File: src/rtl/decode_seq.sv
// Instruction decoder with an internal Q1..Q4 phase sequencer, skip and branch flush control.
// Optional macro DECODE_SKIP_EN enables DECFSZ/INCFSZ/BTFSC/BTFSS skipping.
module decode_seq #(
   parameter int FAW = 5
) (
   input  logic             clk,
   input  logic             rst,
   input  logic [FAW+6:0]   instr_in,
   input  logic             zero_in,
   output logic [1:0]       phase,
   output logic [3:0]       alu_op,
   output logic             d,
   output logic             sel_k,
   output logic             ram_en,
   output logic             write_en,
   output logic             pc_load,
   output logic [FAW-1:0]   f_addr,
   output logic [2:0]       bit_num,
   output logic [FAW+2:0]   k,
   output logic             skip_taken
);

   localparam int IW = FAW + 7;
   localparam int KW = FAW + 3;

   typedef enum logic {EXEC, FLUSH} state_t;

   state_t          state, state_next;
   logic [IW-1:0]   ir;
   logic            wr_q, pcl_q;

   logic [3:0]      dec_alu;
   logic            dec_d, dec_sel_k, dec_ram_en, dec_wr, dec_pcl;

   logic [1:0]      cur_cls;
   logic [3:0]      cur_op;
   logic            cur_branch, cur_skip;

   // Decode of the word about to be latched; registered on the edge entering Q1.
   always_comb begin
      dec_alu    = 4'd1;
      dec_d      = 1'b0;
      dec_sel_k  = 1'b0;
      dec_ram_en = 1'b0;
      dec_wr     = 1'b0;
      dec_pcl    = 1'b0;
      case (instr_in[IW-1:IW-2])
         2'b00: begin
            dec_ram_en = 1'b1;
            dec_d      = instr_in[FAW];
            dec_wr     = 1'b1;
            case (instr_in[IW-3:IW-6])
               4'b0111: dec_alu = 4'd2;
               4'b0101: dec_alu = 4'd4;
               4'b0001: dec_alu = 4'd9;
               4'b1001: dec_alu = 4'd12;
               4'b0011: dec_alu = 4'd6;
               4'b1010: dec_alu = 4'd5;
               4'b0100: dec_alu = 4'd10;
               4'b1000: dec_alu = 4'd0;
               4'b0000: dec_alu = 4'd1;
               4'b1101: dec_alu = 4'd8;
               4'b1100: dec_alu = 4'd15;
               4'b0010: dec_alu = 4'd3;
               4'b1110: dec_alu = 4'd11;
               4'b0110: dec_alu = 4'd7;
               4'b1011: dec_alu = 4'd6;
               default: dec_alu = 4'd5;
            endcase
         end
         2'b01: begin
            case (instr_in[IW-3:IW-4])
               2'b00: begin
                  dec_alu = 4'd14; dec_ram_en = 1'b1; dec_d = 1'b1; dec_wr = 1'b1;
               end
               2'b01: begin
                  dec_alu = 4'd13; dec_ram_en = 1'b1; dec_d = 1'b1; dec_wr = 1'b1;
               end
               default: begin
`ifdef DECODE_SKIP_EN
                  dec_ram_en = 1'b1;
                  dec_d      = 1'b1;
`endif
               end
            endcase
         end
         2'b11: begin
            dec_sel_k = 1'b1;
            dec_wr    = 1'b1;
            casez (instr_in[IW-3:IW-6])
               4'b00??: dec_alu = 4'd0;
               4'b1000: dec_alu = 4'd10;
               4'b1001: dec_alu = 4'd4;
               4'b1010: dec_alu = 4'd7;
               4'b110?: dec_alu = 4'd3;
               4'b111?: dec_alu = 4'd2;
               default: dec_alu = 4'd1;
            endcase
         end
         default: begin
            dec_sel_k = 1'b1;
            dec_d     = 1'b1;
            dec_alu   = 4'd0;
            dec_pcl   = 1'b1;
         end
      endcase
   end

   // Flow decision for the instruction executing now; zero_in is judged during Q4.
   always_comb begin
      cur_cls    = ir[IW-1:IW-2];
      cur_op     = ir[IW-3:IW-6];
      cur_branch = (cur_cls == 2'b10);
`ifdef DECODE_SKIP_EN
      cur_skip = ((cur_cls == 2'b00) && ((cur_op == 4'b1011) || (cur_op == 4'b1111)) && zero_in)
              || ((cur_cls == 2'b01) && (cur_op[3:2] == 2'b10) && zero_in)
              || ((cur_cls == 2'b01) && (cur_op[3:2] == 2'b11) && !zero_in);
`else
      cur_skip = 1'b0;
`endif
      state_next = EXEC;
      if ((state == EXEC) && (cur_branch || cur_skip))
         state_next = FLUSH;
   end

   always_ff @(posedge clk) begin
      if (rst)
         state <= FLUSH;
      else if (phase == 2'd3)
         state <= state_next;
   end

   always_ff @(posedge clk) begin
      if (rst) begin
         phase  <= 2'd0;
         ir     <= '0;
         alu_op <= 4'd1;
         d      <= 1'b0;
         sel_k  <= 1'b0;
         ram_en <= 1'b0;
         wr_q   <= 1'b0;
         pcl_q  <= 1'b0;
      end else begin
         phase <= phase + 2'd1;
         if (phase == 2'd3) begin
            ir <= instr_in;
            if (state_next == EXEC) begin
               alu_op <= dec_alu;
               d      <= dec_d;
               sel_k  <= dec_sel_k;
               ram_en <= dec_ram_en;
               wr_q   <= dec_wr;
               pcl_q  <= dec_pcl;
            end else begin
               alu_op <= 4'd1;
               d      <= 1'b0;
               sel_k  <= 1'b0;
               ram_en <= 1'b0;
               wr_q   <= 1'b0;
               pcl_q  <= 1'b0;
            end
         end
      end
   end

   assign write_en   = wr_q  && (phase == 2'd3);
   assign pc_load    = pcl_q && (phase == 2'd3);
   assign skip_taken = cur_skip && (state == EXEC) && (phase == 2'd3);
   assign f_addr     = ir[FAW-1:0];
   assign bit_num    = ir[FAW+2:FAW];
   assign k          = ir[KW-1:0];

endmodule

File: config.mk
export PLATFORM = ihp-sg13g2
export DESIGN_NAME = decode_seq
export DESIGN_NICKNAME = d
export VERILOG_FILES = /design/src/rtl/decode_seq.sv
export SDC_FILE = /design/constraint.sdc
export NUM_CORES = 1
export LEC_CHECK = 0
export BUFFER_PORTS_ARGS = -buffer_cell sg13g2_buf_1
export CORE_MARGIN = 18
export CORE_UTILIZATION = 52
export DETAILED_ROUTE_END_ITERATION = 12
export PLACE_DENSITY = 0.81
export SLEW_MARGIN = 20
export SYNTH_ARGS = -nofsm -noshare
export SYNTH_HDL_FRONTEND = slang
export SYNTH_SLANG_ARGS = --single-unit
export TNS_END_PERCENT = 100
File: constraint.sdc
create_clock -name clk -period 1 [get_ports clk]
set_input_delay 0.05 -clock clk [delete_from_list [all_inputs] [get_ports clk]]
set_output_delay 0.05 -clock clk [all_outputs]
set_load 0.1 [all_outputs]
File: ihp-sg13g2_excerpts/config.mk
# From ihp-sg13g2/config.mk (excerpt)
# A value set with ?= is a default, which the design's own settings replace.
export DONT_USE_CELLS += \
sg13g2_lgcp_1 \
sg13g2_sighold \
sg13g2_slgcp_1 \
sg13g2_dfrbp_2
export CORE_MARGIN ?= 17.5
export PLACE_DENSITY ?= 0.65
export MIN_ROUTING_LAYER    ?= Metal2
export MAX_ROUTING_LAYER    ?= Metal5
File: ihp-sg13g2_excerpts/tech.lef
# From ihp-sg13g2/lef/sg13g2_tech.lef (excerpt)
LAYER Metal1
  TYPE ROUTING ;
  DIRECTION HORIZONTAL ;
  PITCH 0.42 ;
  WIDTH 0.16 ;
END Metal1
LAYER Metal2
  TYPE ROUTING ;
  DIRECTION VERTICAL ;
  PITCH 0.48 ;
  WIDTH 0.20 ;
END Metal2
LAYER Metal3
  TYPE ROUTING ;
  DIRECTION HORIZONTAL ;
  PITCH 0.42 ;
  WIDTH 0.20 ;
END Metal3
LAYER Metal4
  TYPE ROUTING ;
  DIRECTION VERTICAL ;
  PITCH 0.48 ;
  WIDTH 0.20 ;
END Metal4
LAYER Metal5
  TYPE ROUTING ;
  DIRECTION HORIZONTAL ;
  PITCH 0.42 ;
  WIDTH 0.20 ;
END Metal5
# From ihp-sg13g2/lef/sg13g2_stdcell.lef (excerpt)
SITE CoreSite
  CLASS CORE ;
  SIZE 0.48 BY 3.78 ;
END CoreSite
File: ihp-sg13g2_excerpts/setRC.tcl
# From ihp-sg13g2/setRC.tcl (excerpt)
# kohm/um and pF/um, for estimates until the routed wires are extracted.
set_layer_rc -layer Metal2 -resistance 2.53519E-03 -capacitance 1.69121E-04
set_layer_rc -layer Metal3 -resistance 1.54329E-03 -capacitance 1.82832E-04
set_layer_rc -layer Metal4 -resistance 6.31424E-04 -capacitance 1.66454E-04
set_layer_rc -layer Metal5 -resistance 6.84051E-04 -capacitance 8.57431E-05
set_wire_rc -signal -resistance 2.07259E-03 -capacitance 1.73072E-04
set_wire_rc -clock -resistance 2.48603E-03 -capacitance 1.44812E-04
File: ihp-sg13g2_excerpts/cells.lib
/* An excerpt, not the whole library; the values are those that the flow read. Cells: for some kinds
   of gate, the type with the most total area after synthesis (run 1). It also covers part of the
   worst setup path after synthesis (run 1). Some of that path's arcs have their delay table, in
   full. Everything else is left out. */
/* ihp-sg13g2/lib/sg13g2_stdcell_typ_1p20V_25C.lib */
library (sg13g2_stdcell_typ_1p20V_25C) {
  delay_model : table_lookup;
  capacitive_load_unit (1,pf);
  leakage_power_unit : "1pW";
  time_unit : "1ns";
  voltage_unit : "1V";
  input_threshold_pct_fall : 50;
  input_threshold_pct_rise : 50;
  nom_temperature : 25;
  nom_voltage : 1.2;
  output_threshold_pct_fall : 50;
  output_threshold_pct_rise : 50;
  slew_lower_threshold_pct_fall : 20;
  slew_lower_threshold_pct_rise : 20;
  slew_upper_threshold_pct_fall : 80;
  slew_upper_threshold_pct_rise : 80;
  operating_conditions (sg13g2_stdcell_typ_1p20V_25C) {
    process : 1;
    temperature : 25;
    voltage : 1.2;
  }
  lu_table_template (TIMING_DELAY_7x7ds1) {
    variable_1 : input_net_transition;
    variable_2 : total_output_net_capacitance;
  }
  cell (sg13g2_and2_1) {
    area : 9.072;
    pin (X) {
      direction : "output";
      function : "(A*B)";
      timing () {
        related_pin : "B";
        timing_sense : positive_unate;
        timing_type : combinational;
        cell_rise (TIMING_DELAY_7x7ds1) {
          index_1 ("0.0186, 0.0966, 0.174, 0.3294, 0.6408, 1.263, 2.5074");
          index_2 ("0.001, 0.0234, 0.039, 0.0648, 0.108, 0.18, 0.3");
          values ( \
            "0.0708644, 0.139707, 0.183297, 0.254913, 0.374553, 0.573992, 0.906072", \
            "0.101782, 0.171414, 0.21506, 0.286705, 0.406499, 0.60576, 0.938076", \
            "0.12286, 0.19369, 0.237393, 0.309169, 0.428788, 0.628273, 0.960245", \
            "0.153264, 0.226618, 0.270243, 0.341977, 0.461873, 0.661303, 0.993491", \
            "0.194895, 0.275986, 0.319144, 0.390797, 0.510158, 0.709518, 1.04161", \
            "0.249501, 0.343695, 0.388548, 0.460117, 0.57928, 0.778562, 1.11102", \
            "0.321032, 0.436225, 0.485923, 0.559083, 0.679413, 0.879465, 1.2122" \
          );
        }
      }
    }
    pin (A) {
      direction : "input";
      capacitance : 0.00254256;
      rise_capacitance : 0.00254437;
      fall_capacitance : 0.00254074;
    }
    pin (B) {
      direction : "input";
      capacitance : 0.00253612;
      rise_capacitance : 0.0025895;
      fall_capacitance : 0.00248274;
    }
  }
  cell (sg13g2_buf_1) {
    area : 7.2576;
    cell_leakage_power : 110.317;
    pin (X) {
      direction : "output";
      function : "A";
      timing () {
        related_pin : "A";
        timing_sense : positive_unate;
        timing_type : combinational;
        cell_rise (TIMING_DELAY_7x7ds1) {
          index_1 ("0.0186, 0.0966, 0.174, 0.3294, 0.6408, 1.263, 2.5074");
          index_2 ("0.001, 0.0234, 0.039, 0.0648, 0.108, 0.18, 0.3");
          values ( \
            "0.0497009, 0.115315, 0.158891, 0.230819, 0.350969, 0.551218, 0.884669", \
            "0.0829743, 0.149228, 0.192875, 0.26469, 0.385024, 0.585176, 0.91895", \
            "0.103788, 0.170779, 0.214343, 0.286279, 0.406452, 0.606907, 0.940268", \
            "0.132908, 0.202704, 0.246186, 0.317797, 0.437829, 0.63809, 0.971759", \
            "0.172056, 0.249008, 0.292117, 0.363637, 0.483223, 0.683356, 1.01661", \
            "0.224761, 0.315172, 0.358203, 0.429152, 0.5489, 0.747993, 1.08054", \
            "0.295565, 0.406667, 0.45348, 0.525325, 0.64542, 0.845755, 1.1786" \
          );
        }
      }
    }
    pin (A) {
      direction : "input";
      capacitance : 0.00226339;
      rise_capacitance : 0.00229273;
      fall_capacitance : 0.00223405;
    }
  }
  cell (sg13g2_dfrbpq_1) {
    area : 48.9888;
    cell_leakage_power : 510.516;
    pin (Q) {
      direction : "output";
      function : "IQ";
    }
    pin (CLK) {
      direction : "input";
      capacitance : 0.00276968;
      rise_capacitance : 0.00296935;
      fall_capacitance : 0.00253673;
    }
    pin (D) {
      direction : "input";
      capacitance : 0.00141962;
      rise_capacitance : 0.00140953;
      fall_capacitance : 0.00142972;
    }
    pin (RESET_B) {
      direction : "input";
      capacitance : 0.00508666;
      rise_capacitance : 0.00509659;
      fall_capacitance : 0.00507838;
    }
    ff (IQ,IQN) {
      clear : "RESET_B'";
      clocked_on : "CLK";
      next_state : "D";
    }
  }
  cell (sg13g2_nand2_1) {
    area : 7.2576;
    cell_leakage_power : 81.2456;
    pin (Y) {
      direction : "output";
      function : "!(A*B)";
    }
    pin (A) {
      direction : "input";
      capacitance : 0.00288593;
      rise_capacitance : 0.00292764;
      fall_capacitance : 0.00284422;
    }
    pin (B) {
      direction : "input";
      capacitance : 0.00297812;
      rise_capacitance : 0.00309603;
      fall_capacitance : 0.0028602;
    }
  }
}
**The excerpt's cells in the synthesized netlist (run 1)**

Cells by type:

| library cell | number | area (µm²) |
|---|---|---|
| dfrbpq_1 | 22 | 1077.8 |
| nand2_1 | 32 | 232.2 |
| buf_1 | 20 | 145.2 |
| and2_1 | 5 | 45.4 |
| types not in the excerpt (25) | 83 | 841.7 |
| total | 162 | 2342.2 |

**Worst setup path after synthesis (run 1), arc by arc**

No wires, ideal clock.

- Kind: flip-flop to output port
- Clock arrival at the launching flip-flop: 0.0000 ns

Arcs:

| library cell | timing arc | edge in and out | slew at the input (ns) | output load (pF) | cell delay (ns) |
|---|---|---|---|---|---|
| dfrbpq_1 | CLK->Q | rise->rise | 0.0000 | 0.1141 | 0.4642 |
| and2_1 | A->X | rise->rise | 0.4670 | 0.0023 | 0.1715 |
| buf_1 | A->X | rise->rise | 0.0396 | 0.0146 | 0.0986 |
| buf_2 | A->X | rise->rise | 0.0692 | 0.0300 | 0.1251 |
| and2_1 | B->X | rise->rise | 0.0723 | 0.1000 | 0.3744 |

- Arrival time: 1.2338 ns
- Data required time: 0.9500 ns
- Path slack: -0.2838 ns

==> summary.md, run 1 <==
| Metric | Value |
|---|---|
| Post-placement cell area | 2720 um2 |
| Clock share of power | 17.1% |
| Max Cap Viol | 0 |
| Worst-Margin Slew | 0.223 ns |
| Yosys top cell area share | 46.0% |
| Data arrival, critical path | 0.87 ns |
| Switch share | 24.0% |
| Total gr overflow | 0 |
| Yosys reg bits | 22 |
| CP delay by family, top | simple AND/OR/NAND/NOR gates |
| Layout Skew | 0.0139 ns |
| Int Pwr | 0.00141 W |
| Port buffer count | 40 |
| Setup crit start | phase[0] |
| Crit. End Element | primary output |
| Routed length on Metal3 | 1.94 mm |
| Period utilization | 91.7% |
| Top cells by area, synth | dfrbpq_1 46%, nand2_1 9.9%, buf_1 6.2%, o21ai_1 6.2%, a21oi_1 5.8% |
| Comb pwr share | 16.7% |
| Root Driver | buf_2 |
| Seq/Total Area, Yosys | 46.0% |
| Reg clk slew, reported paths | 0.07 ns |
| Crit-path slowest cell | dfrbpq_2 |
| Crit path cell chain | and2_2 -> buf_2 -> and2_2 -> buf_8 |
| Most common cell after layout, fill and taps aside | nand2_1 |
| Rel. slew slack | 91.1% |
| WP data required | 0.95 ns |
| WP buf/inv | 2 |
| Max-fanout violation count | 0 |
| Drt first pass iters | 4 |
| Most frequent cells in the layout | 32 x nand2_1, 31 x buf_2, 28 x buf_1 |
| GP Congestion | 0.492 |
| Post-route ant nets | 0 |
| Fmax | 1090 MHz |
| Die height | 103 um |
| CTS H-tree lvls | 2 |
| Post-route setup TNS | 0 ns |
| Largest regs | ir x10, alu_op x4, phase x2 |
| Synth unique cells | 29 |
| Worst path most repeated cell | and2_2 |
| Critical Path Sink | pc_load |
| First-pass GRT wire length | 7.03 mm |
| FP Rows | 17 |
| # fillers | 248 |
| Detailed-route wire length per cell | 19.9 um |
| CORE AREA | 4290 um2 |
| Peak VDD IR | 7.21 mV |
| Critical path's largest stage delay | 0.22 ns |
| Flop2flop setup slack | 0.11 ns |
| Vias | 1,131 |
| Die area | 10,600 um2 |
| IO Pins | 43 |
| Pleak | 102 nW |
| Crit Path Category | reg -> out |
| Share of layout cells above drive strength 1 | 19.5% |
| Sink Count | 22 |
| Critical Path Fanout Max | 5 |
| Tap cells | 0 |
| Drt initial violations | 55 |
| Mapped Cells | 162 |
| Ys Warns | 1 |
| Power density cells | 660 nW/um2 |
| Final number of max-transition violations | 0 |
| Area Overhead vs Synth | 19.5% |
| Skew-Pair Late Insertion Delay | 0.21 ns |
| Yosys top cell by area | dfrbpq_1 |
| Unrepaired setup endpoints after global routing | false |
| Initial antenna violation count | 0 |
| RR Startpoint | phase[0] |
| Hold Vio Cnt, Final | 0 |
| Gr usage total | 6.10% |
| Setup Buffers After CTS | 0 |
| Hpwl dp | 3.68 mm |
| CP Depth | 4 |
| Final Instance Area | 2800 um2 |
| CTS tree | done |
| Run status | finished clean |
| Worst Hold Class | in -> reg |
| DRC errors left | 0 |
| Vias per cell | 5.12 |
| Cell Area, Synth | 2340 um2 |
| Largest net degree at the start of global routing | 9 |
| Longest Clk Path Bufs | 2 |
| Diodes inserted | 0 |
| DRT Metal2 WL | 2.31 mm |
| Vias in the first global route | 1,185 |
| Most flops, register | ir |
| Worst R2R Path Depth | 5 |
| Nets | 235 |
| Crit path time final | 0.917 ns |
| Switching power total | 0.000443 W |
| Flip-flop count of the largest register after layout | 10 |
| Sequential power share | 66.2% |
| CTS buffer count | 5 |
| Effective utilization at floorplan | 54.6% |
| FF-to-FF End | wr_q |
| Mean area per synthesized cell | 14.5 um2 |
| Metal4 wire len | 144 um |
| CP Launch Type | register |
| Final setup viols | 0 |
| Die Span X | 103 um |
| Wirelength, routed | 4.40 mm |
-- power groups by stage --
| stage | logic, W | clock network (W) | registers [W] |
|---|---|---|---|
| after global routing | 0.000332 | 0.000362 | 0.00122 |
| after floorplan | 0.000204 | 0 | 0.00130 |
| after global placement | 0.000297 | 0 | 0.00125 |
| after detailed placement | 0.000303 | 0 | 0.00125 |
| final | 0.000309 | 0.000316 | 0.00122 |
| after CTS | 0.000304 | 0.000328 | 0.00122 |
-- routing by layer --
| layer | up-vias | share of wire (%) | GRT usage [%] |
|---|---|---|---|
| Metal1 | 624 | - | - |
| Metal5 | - | 0 | 0 |
| Metal2 | 478 | 53 | 16.3 |
| Metal3 | 29 | 44 | 8.96 |
| Metal4 | 0 | 3.3 | 0.185 |
-- cells in the mapped netlist, drive strengths merged --
master / n
nor2: 7
nand2b: 3
inv: 9
xnor2: 3
and2: 5
a21o: 2
buf: 26
nor3: 1
a221oi: 2
tielo: 1
o21ai: 16
nand4: 2
nand3b: 1
a22oi: 4
nand2: 32
or2: 1
nor2b: 6
a21oi: 16
nor4: 1
dfrbpq: 22
nand3: 1
tiehi: 1
-- repair_timing --
item | CTS | global route
gates resized for setup | 0 | 2
hold buffers | 0 | 1
endpoints found under the hold margin | 0 | 1
setup endpoints to repair | 0 | 2
-- worst min-delay path by stage --
stage	from	to	slack, ns	cells past startpoint
3_3_place_gp	instr_in[1]	ir[1]	0.22	3
6_report	instr_in[4]	ir[4]	0.01	3
2_1_floorplan	rst	ir[0]	0.10	1
3_5_place_dp	instr_in[3]	ir[3]	0.22	3
4_1_cts	instr_in[3]	ir[3]	0.003	3
5_1_grt	instr_in[1]	ir[1]	0.006	3
-- cell families (layout without fill, tap and decap cells) --
group                  after synthesis  in the layout  share of synthesized area, %
flip-flops                          22             22                          46.0
other                                2             23                         0.620
AO/OA/AOI/OAI                       40             40                          16.8
AND/OR/NAND/NOR                     60             60                          21.3
buffers and inverters               35             73                          13.4
XOR/XNOR                             3              3                          1.86
-- final cells by class --
type                            instances  area, um2  area share (%)
Clock buffer                            6       52.6            1.88
Clock inverter                          2       10.9           0.389
Inverter                                9       50.8            1.81
Multi-Input combinational cell        103        942            33.6
Sequential cell                        22       1080            38.6
Tie cell                               23        167            5.96
Timing Repair Buffer                   56        495            17.7
-- worst min-delay path, delay by kind of cell --
kind,cells,cell delay (ns)
buffers and inverters,1,0.05
AO/OA/AOI/OAI,1,0.05
AND/OR/NAND/NOR,1,0.03
-- per-stage QoR --
stage | setup slack (ns) | hold slack (ns) | utilization [%] | instances | power (W)
2_1_floorplan | 0.00673 | 0.103 | - | 183 | 0.00150
3_3_place_gp | 0.163 | 0.219 | 63.4 | 212 | 0.00154
3_5_place_dp | 0.138 | 0.224 | 63.4 | 212 | 0.00155
4_1_cts | 0.0184 | 0.00349 | 64.8 | 220 | 0.00186
5_1_grt | 0.0101 | 0.00640 | 65.3 | 221 | 0.00192
6_report | 0.0827 | 0.0134 | 65.3 | 221 | 0.00185
No activity file was read; power rests on OpenSTA's default activity.
==> run 2: changes to the inputs <==
--- a/config.mk
+++ b/config.mk
@@ -9,7 +9,9 @@
 export CORE_MARGIN = 18
 export CORE_UTILIZATION = 52
 export DETAILED_ROUTE_END_ITERATION = 12
+export MAX_ROUTING_LAYER = Metal4
 export PLACE_DENSITY = 0.81
+export SKIP_LAST_GASP = 1
 export SLEW_MARGIN = 20
 export SYNTH_ARGS = -nofsm -noshare
 export SYNTH_HDL_FRONTEND = slang
==> run 2 against run 1 <==
Compared with the run above:
- worst hold slack lost 0.0012 ns
- fmax shrank 0.16%
- sequential cell count is the same
- setup slack lost 0.0015 ns
- global-route usage grew 2.4 points
- register-to-register slack is essentially flat
- sequential power is essentially flat
- critical path type unchanged
==> summary.md, run 2 (synthesis results as in run 1) <==
| Metric | Value |
|---|---|
| Most flops, register | ir (unchanged) |
| Peak VDD IR | 7.22 mV (was 7.21 mV) |
| Longest Clk Path Bufs | 2 (unchanged) |
| Pleak | 102 nW (unchanged) |
| Die area | 10,600 um2 (unchanged) |
| Worst Hold Class | in -> reg (unchanged) |
| Die Span X | 103 um (unchanged) |
| Post-placement cell area | 2720 um2 (unchanged) |
| DRC errors left | 0 (unchanged) |
| Flip-flop count of the largest register after layout | 10 (unchanged) |
| Layout Skew | 0.0137 ns (was 0.0139 ns) |
| FP Rows | 17 (unchanged) |
| Vias per cell | 5.06 (was 5.12) |
| Port buffer count | 40 (unchanged) |
| Final Instance Area | 2800 um2 (unchanged) |
| Routed length on Metal3 | 1.92 mm (was 1.94 mm) |
| Wirelength, routed | 4.41 mm (was 4.40 mm) |
| Crit Path Category | reg -> out (unchanged) |
| WP data required | 0.95 ns (about the same) |
| Final number of max-transition violations | 0 (unchanged) |
| Drt first pass iters | 4 (unchanged) |
| Most common cell after layout, fill and taps aside | nand2_1 (unchanged) |
| CTS H-tree lvls | 2 (unchanged) |
| Hold Vio Cnt, Final | 0 (unchanged) |
| Fmax | 1090 MHz (about the same) |
| Run status | finished clean (unchanged) |
| Crit. End Element | primary output (unchanged) |
| Post-route setup TNS | 0 ns (unchanged) |
| Setup Buffers After CTS | 0 (unchanged) |
| Critical Path Fanout Max | 5 (unchanged) |
| Max Cap Viol | 0 (unchanged) |
| Most frequent cells in the layout | 32 x nand2_1, 31 x buf_2, 28 x buf_1 (unchanged) |
| Die height | 103 um (unchanged) |
| Tap cells | 0 (unchanged) |
| IO Pins | 43 (unchanged) |
| Final Total Pwr | 0.00185 W (about the same) |
| Fin util | 65.3% (unchanged) |
| Vias in the first global route | 1,192 (was 1,185) |
| Worst-Margin Slew | 0.223 ns (about the same) |
| Metal4 wire len | 136 um (was 144 um) |
| Vias | 1,119 (was 1,131) |
| Rel. slew slack | 91.1% (about the same) |
| Unrepaired setup endpoints after global routing | false (unchanged) |
| CTS buffer count | 5 (unchanged) |
| Non-filler cells in the finished layout | 221 (unchanged) |
| GP Congestion | 0.609 (was 0.492) |
| Root Driver | buf_2 (unchanged) |
| Effective utilization at floorplan | 54.6% (unchanged) |
| Initial antenna violation count | 0 (unchanged) |
| Share of layout cells above drive strength 1 | 19.5% (unchanged) |
| CTS tree | done (unchanged) |
| Detailed-route wire length per cell | 19.9 um (about the same) |
| CP Launch Type | register (unchanged) |
| Power density cells | 661 nW/um2 (was 660 nW/um2) |
| Period utilization | 91.9% (was 91.7%) |
| Hpwl dp | 3.68 mm (unchanged) |
| Post-route ant nets | 0 (unchanged) |
| Nets | 235 (unchanged) |
| Drt initial violations | 56 (was 55) |
| Largest regs | ir x10, alu_op x4, phase x2 (unchanged) |
| Final setup viols | 0 (unchanged) |
| Reg clk slew, reported paths | 0.07 ns (about the same) |
| Crit path time final | 0.919 ns (was 0.917 ns) |
| Data arrival, critical path | 0.87 ns (about the same) |
| CORE AREA | 4290 um2 (unchanged) |
| DRT Metal2 WL | 2.35 mm (was 2.31 mm) |
| Placed cell count | 212 (unchanged) |
| First-pass GRT wire length | 7.04 mm (was 7.03 mm) |
| Largest net degree at the start of global routing | 9 (unchanged) |
| Max-fanout violation count | 0 (unchanged) |
| Sink Count | 22 (unchanged) |
| Skew-Pair Late Insertion Delay | 0.21 ns (about the same) |
| Total gr overflow | 0 (unchanged) |
| Area Overhead vs Synth | 19.5% (unchanged) |
| Diodes inserted | 0 (unchanged) |
| Gr usage total | 8.53% (was 6.10%) |
## run 2: final timing paths
kind	start	slack (ns)	endpoint	cells past startpoint
max	phase[0]	0.08	pc_load	4
min	instr_in[4]	0.01	ir[4]	3
max reg2reg	phase[0]	0.11	wr_q	5
min reg2reg	d	0.29	d	2
## run 2: final cells by class
type,count,area [um2]
clock buffer,6,52.6
clock inverter,2,10.9
fill,248,1490
inverter,9,50.8
multi-input combinational,103,942
sequential,22,1080
tie,23,167
timing repair buffer,56,495
## run 2: metrics by stage
| step | setup WS (ns) | hold WS [ns] |
|---|---|---|
| 4_1_cts | 0.0184 | 0.00349 |
| 3_3_place_gp | 0.163 | 0.219 |
| 5_1_grt | 0.0101 | 0.00640 |
| 6_report | 0.0813 | 0.0122 |
| 3_5_place_dp | 0.138 | 0.224 |
| 2_1_floorplan | 0.00673 | 0.103 |
## run 2: metal layers
| layer | GRT usage, % | up-vias | share of wire (%) |
|---|---|---|---|
| Metal5 | - | - | 0 |
| Metal4 | 0.185 | 0 | 3.1 |
| Metal3 | 8.93 | 23 | 43 |
| Metal2 | 16.3 | 472 | 53 |
| Metal1 | - | 624 | - |
## run 2: critical path: stages (launching register included)
cell and delay, ns:
dfrbpq_2 0.22, and2_2 0.12, buf_2 0.10, and2_2 0.12
buf_8 0.11
## run 2: repair_timing
item | CTS | global route
gates resized for setup | 0 | 2
hold endpoints to repair | 0 | 1
setup endpoints to repair | 0 | 2
hold buffers | 0 | 1
## run 2: where the power goes
group          internal, W  total [W]  switching [W]
combinational    0.0000768   0.000308       0.000232
clock             0.000117   0.000317       0.000199
sequential         0.00121    0.00122      0.0000130
total              0.00141    0.00185       0.000444
==> run 3: changes to the inputs <==
--- a/config.mk
+++ b/config.mk
@@ -5,9 +5,10 @@
 export SDC_FILE = /design/constraint.sdc
 export NUM_CORES = 1
 export LEC_CHECK = 0
-export BUFFER_PORTS_ARGS = -buffer_cell sg13g2_buf_1
+export BUFFER_PORTS_ARGS = -buffer_cell sg13g2_buf_4
 export CORE_MARGIN = 18
 export CORE_UTILIZATION = 52
+export CTS_CLUSTER_SIZE = 8
 export DETAILED_ROUTE_END_ITERATION = 12
 export MAX_ROUTING_LAYER = Metal4
 export PLACE_DENSITY = 0.81
==> run 3 against run 2 <==
Compared with the run above:
- first-iteration DRC count up 20%
- sequential cell count unchanged
- sequential share of layout area down 3.2 points
- power up 1.8%
- largest power group unchanged
- final area up 8.9%
- critical path depth is the same
- die area unchanged
==> summary.md, run 3 (synthesis results as in run 1) <==
| Metric | Value |
|---|---|
| Vias per cell | 5.37 (was 5.06) |
| CP Depth | 4 (unchanged) |
| Wirelength, routed | 4.69 mm (was 4.41 mm) |
| Reg clk slew, reported paths | 0.07 ns (about the same) |
| Power density cells | 617 nW/um2 (was 661 nW/um2) |
| Area of the multi-input gates | 949 um2 (was 942 um2) |
| Peak VDD IR | 3.75 mV (was 7.22 mV) |
| Drt first pass iters | 4 (unchanged) |
| Area Overhead vs Synth | 30.2% (was 19.5%) |
| Crit-path slowest cell | dfrbpq_2 (unchanged) |
| RR Startpoint | phase[1] (was phase[0]) |
| Worst path most repeated cell | and2_2 (unchanged) |
| CTS buffer count | 5 (unchanged) |
| Post-route ant nets | 0 (unchanged) |
| Gr usage total | 9.09% (was 8.53%) |
| Final setup viols | 0 (unchanged) |
| Worst Hold Class | in -> reg (unchanged) |
| Storage element area | 1080 um2 (unchanged) |
| Period utilization | 92.2% (was 91.9%) |
| Crit Path Category | reg -> out (unchanged) |
| # fillers | 221 (was 248) |
| WP buf/inv | 2 (unchanged) |
| Worst R2R Path Depth | 5 (unchanged) |
| Hold EP | ir[2] (was ir[4]) |
| DRC errors left | 0 (unchanged) |
| CP delay by family, top | simple AND/OR/NAND/NOR gates (unchanged) |
| Fmax | 1080 MHz (was 1090 MHz) |
| Layout Skew | 0.0124 ns (was 0.0137 ns) |
| Hold path cells | 3 (unchanged) |
| IO Pins | 43 (unchanged) |
| Nets | 236 (was 235) |
| Die area | 10,600 um2 (unchanged) |
| CTS tree | done (unchanged) |
| Data arrival, critical path | 0.87 ns (about the same) |
| Vias in the first global route | 1,168 (was 1,192) |
| FF-to-FF End | wr_q (unchanged) |
| Drt initial violations | 67 (was 56) |
| Share of layout cells above drive strength 1 | 26.1% (was 19.5%) |
| Hold path startpoint | instr_in[2] (was instr_in[4]) |
| Crit path time final | 0.922 ns (was 0.919 ns) |
| FP Rows | 17 (unchanged) |
| Most frequent cells in the layout | 39 x buf_4, 31 x nand2_1, 22 x tiehi (was 32 x nand2_1, 31 x buf_2, 28 x buf_1) |
| Largest net degree at the start of global routing | 9 (unchanged) |
| Root Driver | buf_2 (unchanged) |
| WP data required | 0.95 ns (about the same) |
| GP Congestion | 0.606 (was 0.609) |
| Flop2flop setup slack | 0.14 ns (was 0.11 ns) |
| Longest Clk Path Bufs | 2 (unchanged) |
| Port buffer count | 40 (unchanged) |
| CTS H-tree lvls | 2 (unchanged) |
| Pleak | 94.8 nW (was 102 nW) |
| Max Cap Viol | 0 (unchanged) |
| Worst-Margin Slew | 0.173 ns (was 0.223 ns) |
| Critical path's largest stage delay | 0.21 ns (was 0.22 ns) |
| Skew-Pair Late Insertion Delay | 0.20 ns (was 0.21 ns) |
| Critical Path Fanout Max | 8 (was 5) |
| Total gr overflow | 0 (unchanged) |
| Detailed-route wire length per cell | 21.1 um (was 19.9 um) |
| Effective utilization at floorplan | 54.6% (unchanged) |
| Max-fanout violation count | 0 (unchanged) |
| Sink Count | 22 (unchanged) |
| Fin util | 71.1% (was 65.3%) |
| Crit. End Element | primary output (unchanged) |
| Hpwl dp | 3.79 mm (was 3.68 mm) |
| Post-route setup TNS | 0 ns (unchanged) |
| Die height | 103 um (unchanged) |
| Flip-flop count of the largest register after layout | 10 (unchanged) |
| Die Span X | 103 um (unchanged) |
| Largest regs | ir x10, alu_op x4, phase x2 (unchanged) |
| Rel. slew slack | 93.1% (was 91.1%) |
| Hold Vio Cnt, Final | 0 (unchanged) |
| Unrepaired setup endpoints after global routing | false (unchanged) |
| CORE AREA | 4290 um2 (unchanged) |
| Vias | 1,193 (was 1,119) |
| Run status | finished clean (unchanged) |
| Tap cells | 0 (unchanged) |
| First-pass GRT wire length | 7.62 mm (was 7.04 mm) |
| Most common cell after layout, fill and taps aside | buf_4 (was nand2_1) |
| Crit path cell chain | and2_2 -> buf_4 -> and2_2 -> buf_8 (was and2_2 -> buf_2 -> and2_2 -> buf_8) |
| Final number of max-transition violations | 0 (unchanged) |
| Most flops, register | ir (unchanged) |
| CP Launch Type | register (unchanged) |
| Initial antenna violation count | 0 (unchanged) |
| Diodes inserted | 0 (unchanged) |
run 3: what timing repair did:
action,in CTS,in global routing
hold buffers,1,0
resized for setup,2,4
setup buffers,0,2
endpoints found under the setup margin,2,5
endpoints found under the hold margin,1,0
run 3: cell type report:
cell class / instances / area share [%]
Tie cell: 23 / 5.47
Timing Repair Buffer: 57 / 24.2
Clock buffer: 6 / 1.73
Multi-Input combinational cell: 103 / 31.1
Sequential cell: 22 / 35.5
Inverter: 9 / 1.67
Clock inverter: 2 / 0.357
run 3: worst max path at each step:
stage                         from  endpoint
after floorplan           phase[0]   pc_load
after global placement    phase[0]      wr_q
after detailed placement  phase[0]      wr_q
after CTS                 phase[0]  write_en
after global routing      phase[1]   pc_load
final                     phase[1]  write_en
run 3: power by group:
part           internal [W]  switching [W]  total (W)
clock              0.000117       0.000191   0.000309
sequential          0.00121      0.0000133    0.00123
combinational      0.000112       0.000237   0.000349
run 3: routing by layer:
metal	track usage (%)	routed length, um
Metal3	9.44	1990
Metal2	17.5	2530
Metal5	-	0
Metal4	0.185	177
run 3: tightest hold or removal path, cell delays in order:
cell,delay [ns]
buf_4,0.06
nand2_1,0.03
a21oi_1,0.05
run 3: through the flow:
step / total power [W] / worst slack, ns / hold slack (ns) / cell area, um2 / cells
finish: 0.00188 / 0.0776 / 0.0268 / 3050 / 222
global route: 0.00195 / 0.00177 / 0.00623 / 3050 / 222
CTS: 0.00188 / 0.0205 / 0.0155 / 3020 / 220
detailed placement: 0.00159 / 0.0860 / 0.210 / 2920 / 211
global placement: 0.00158 / 0.124 / 0.203 / 2920 / 211
floorplan: 0.00150 / 0.00673 / 0.103 / 2500 / 183
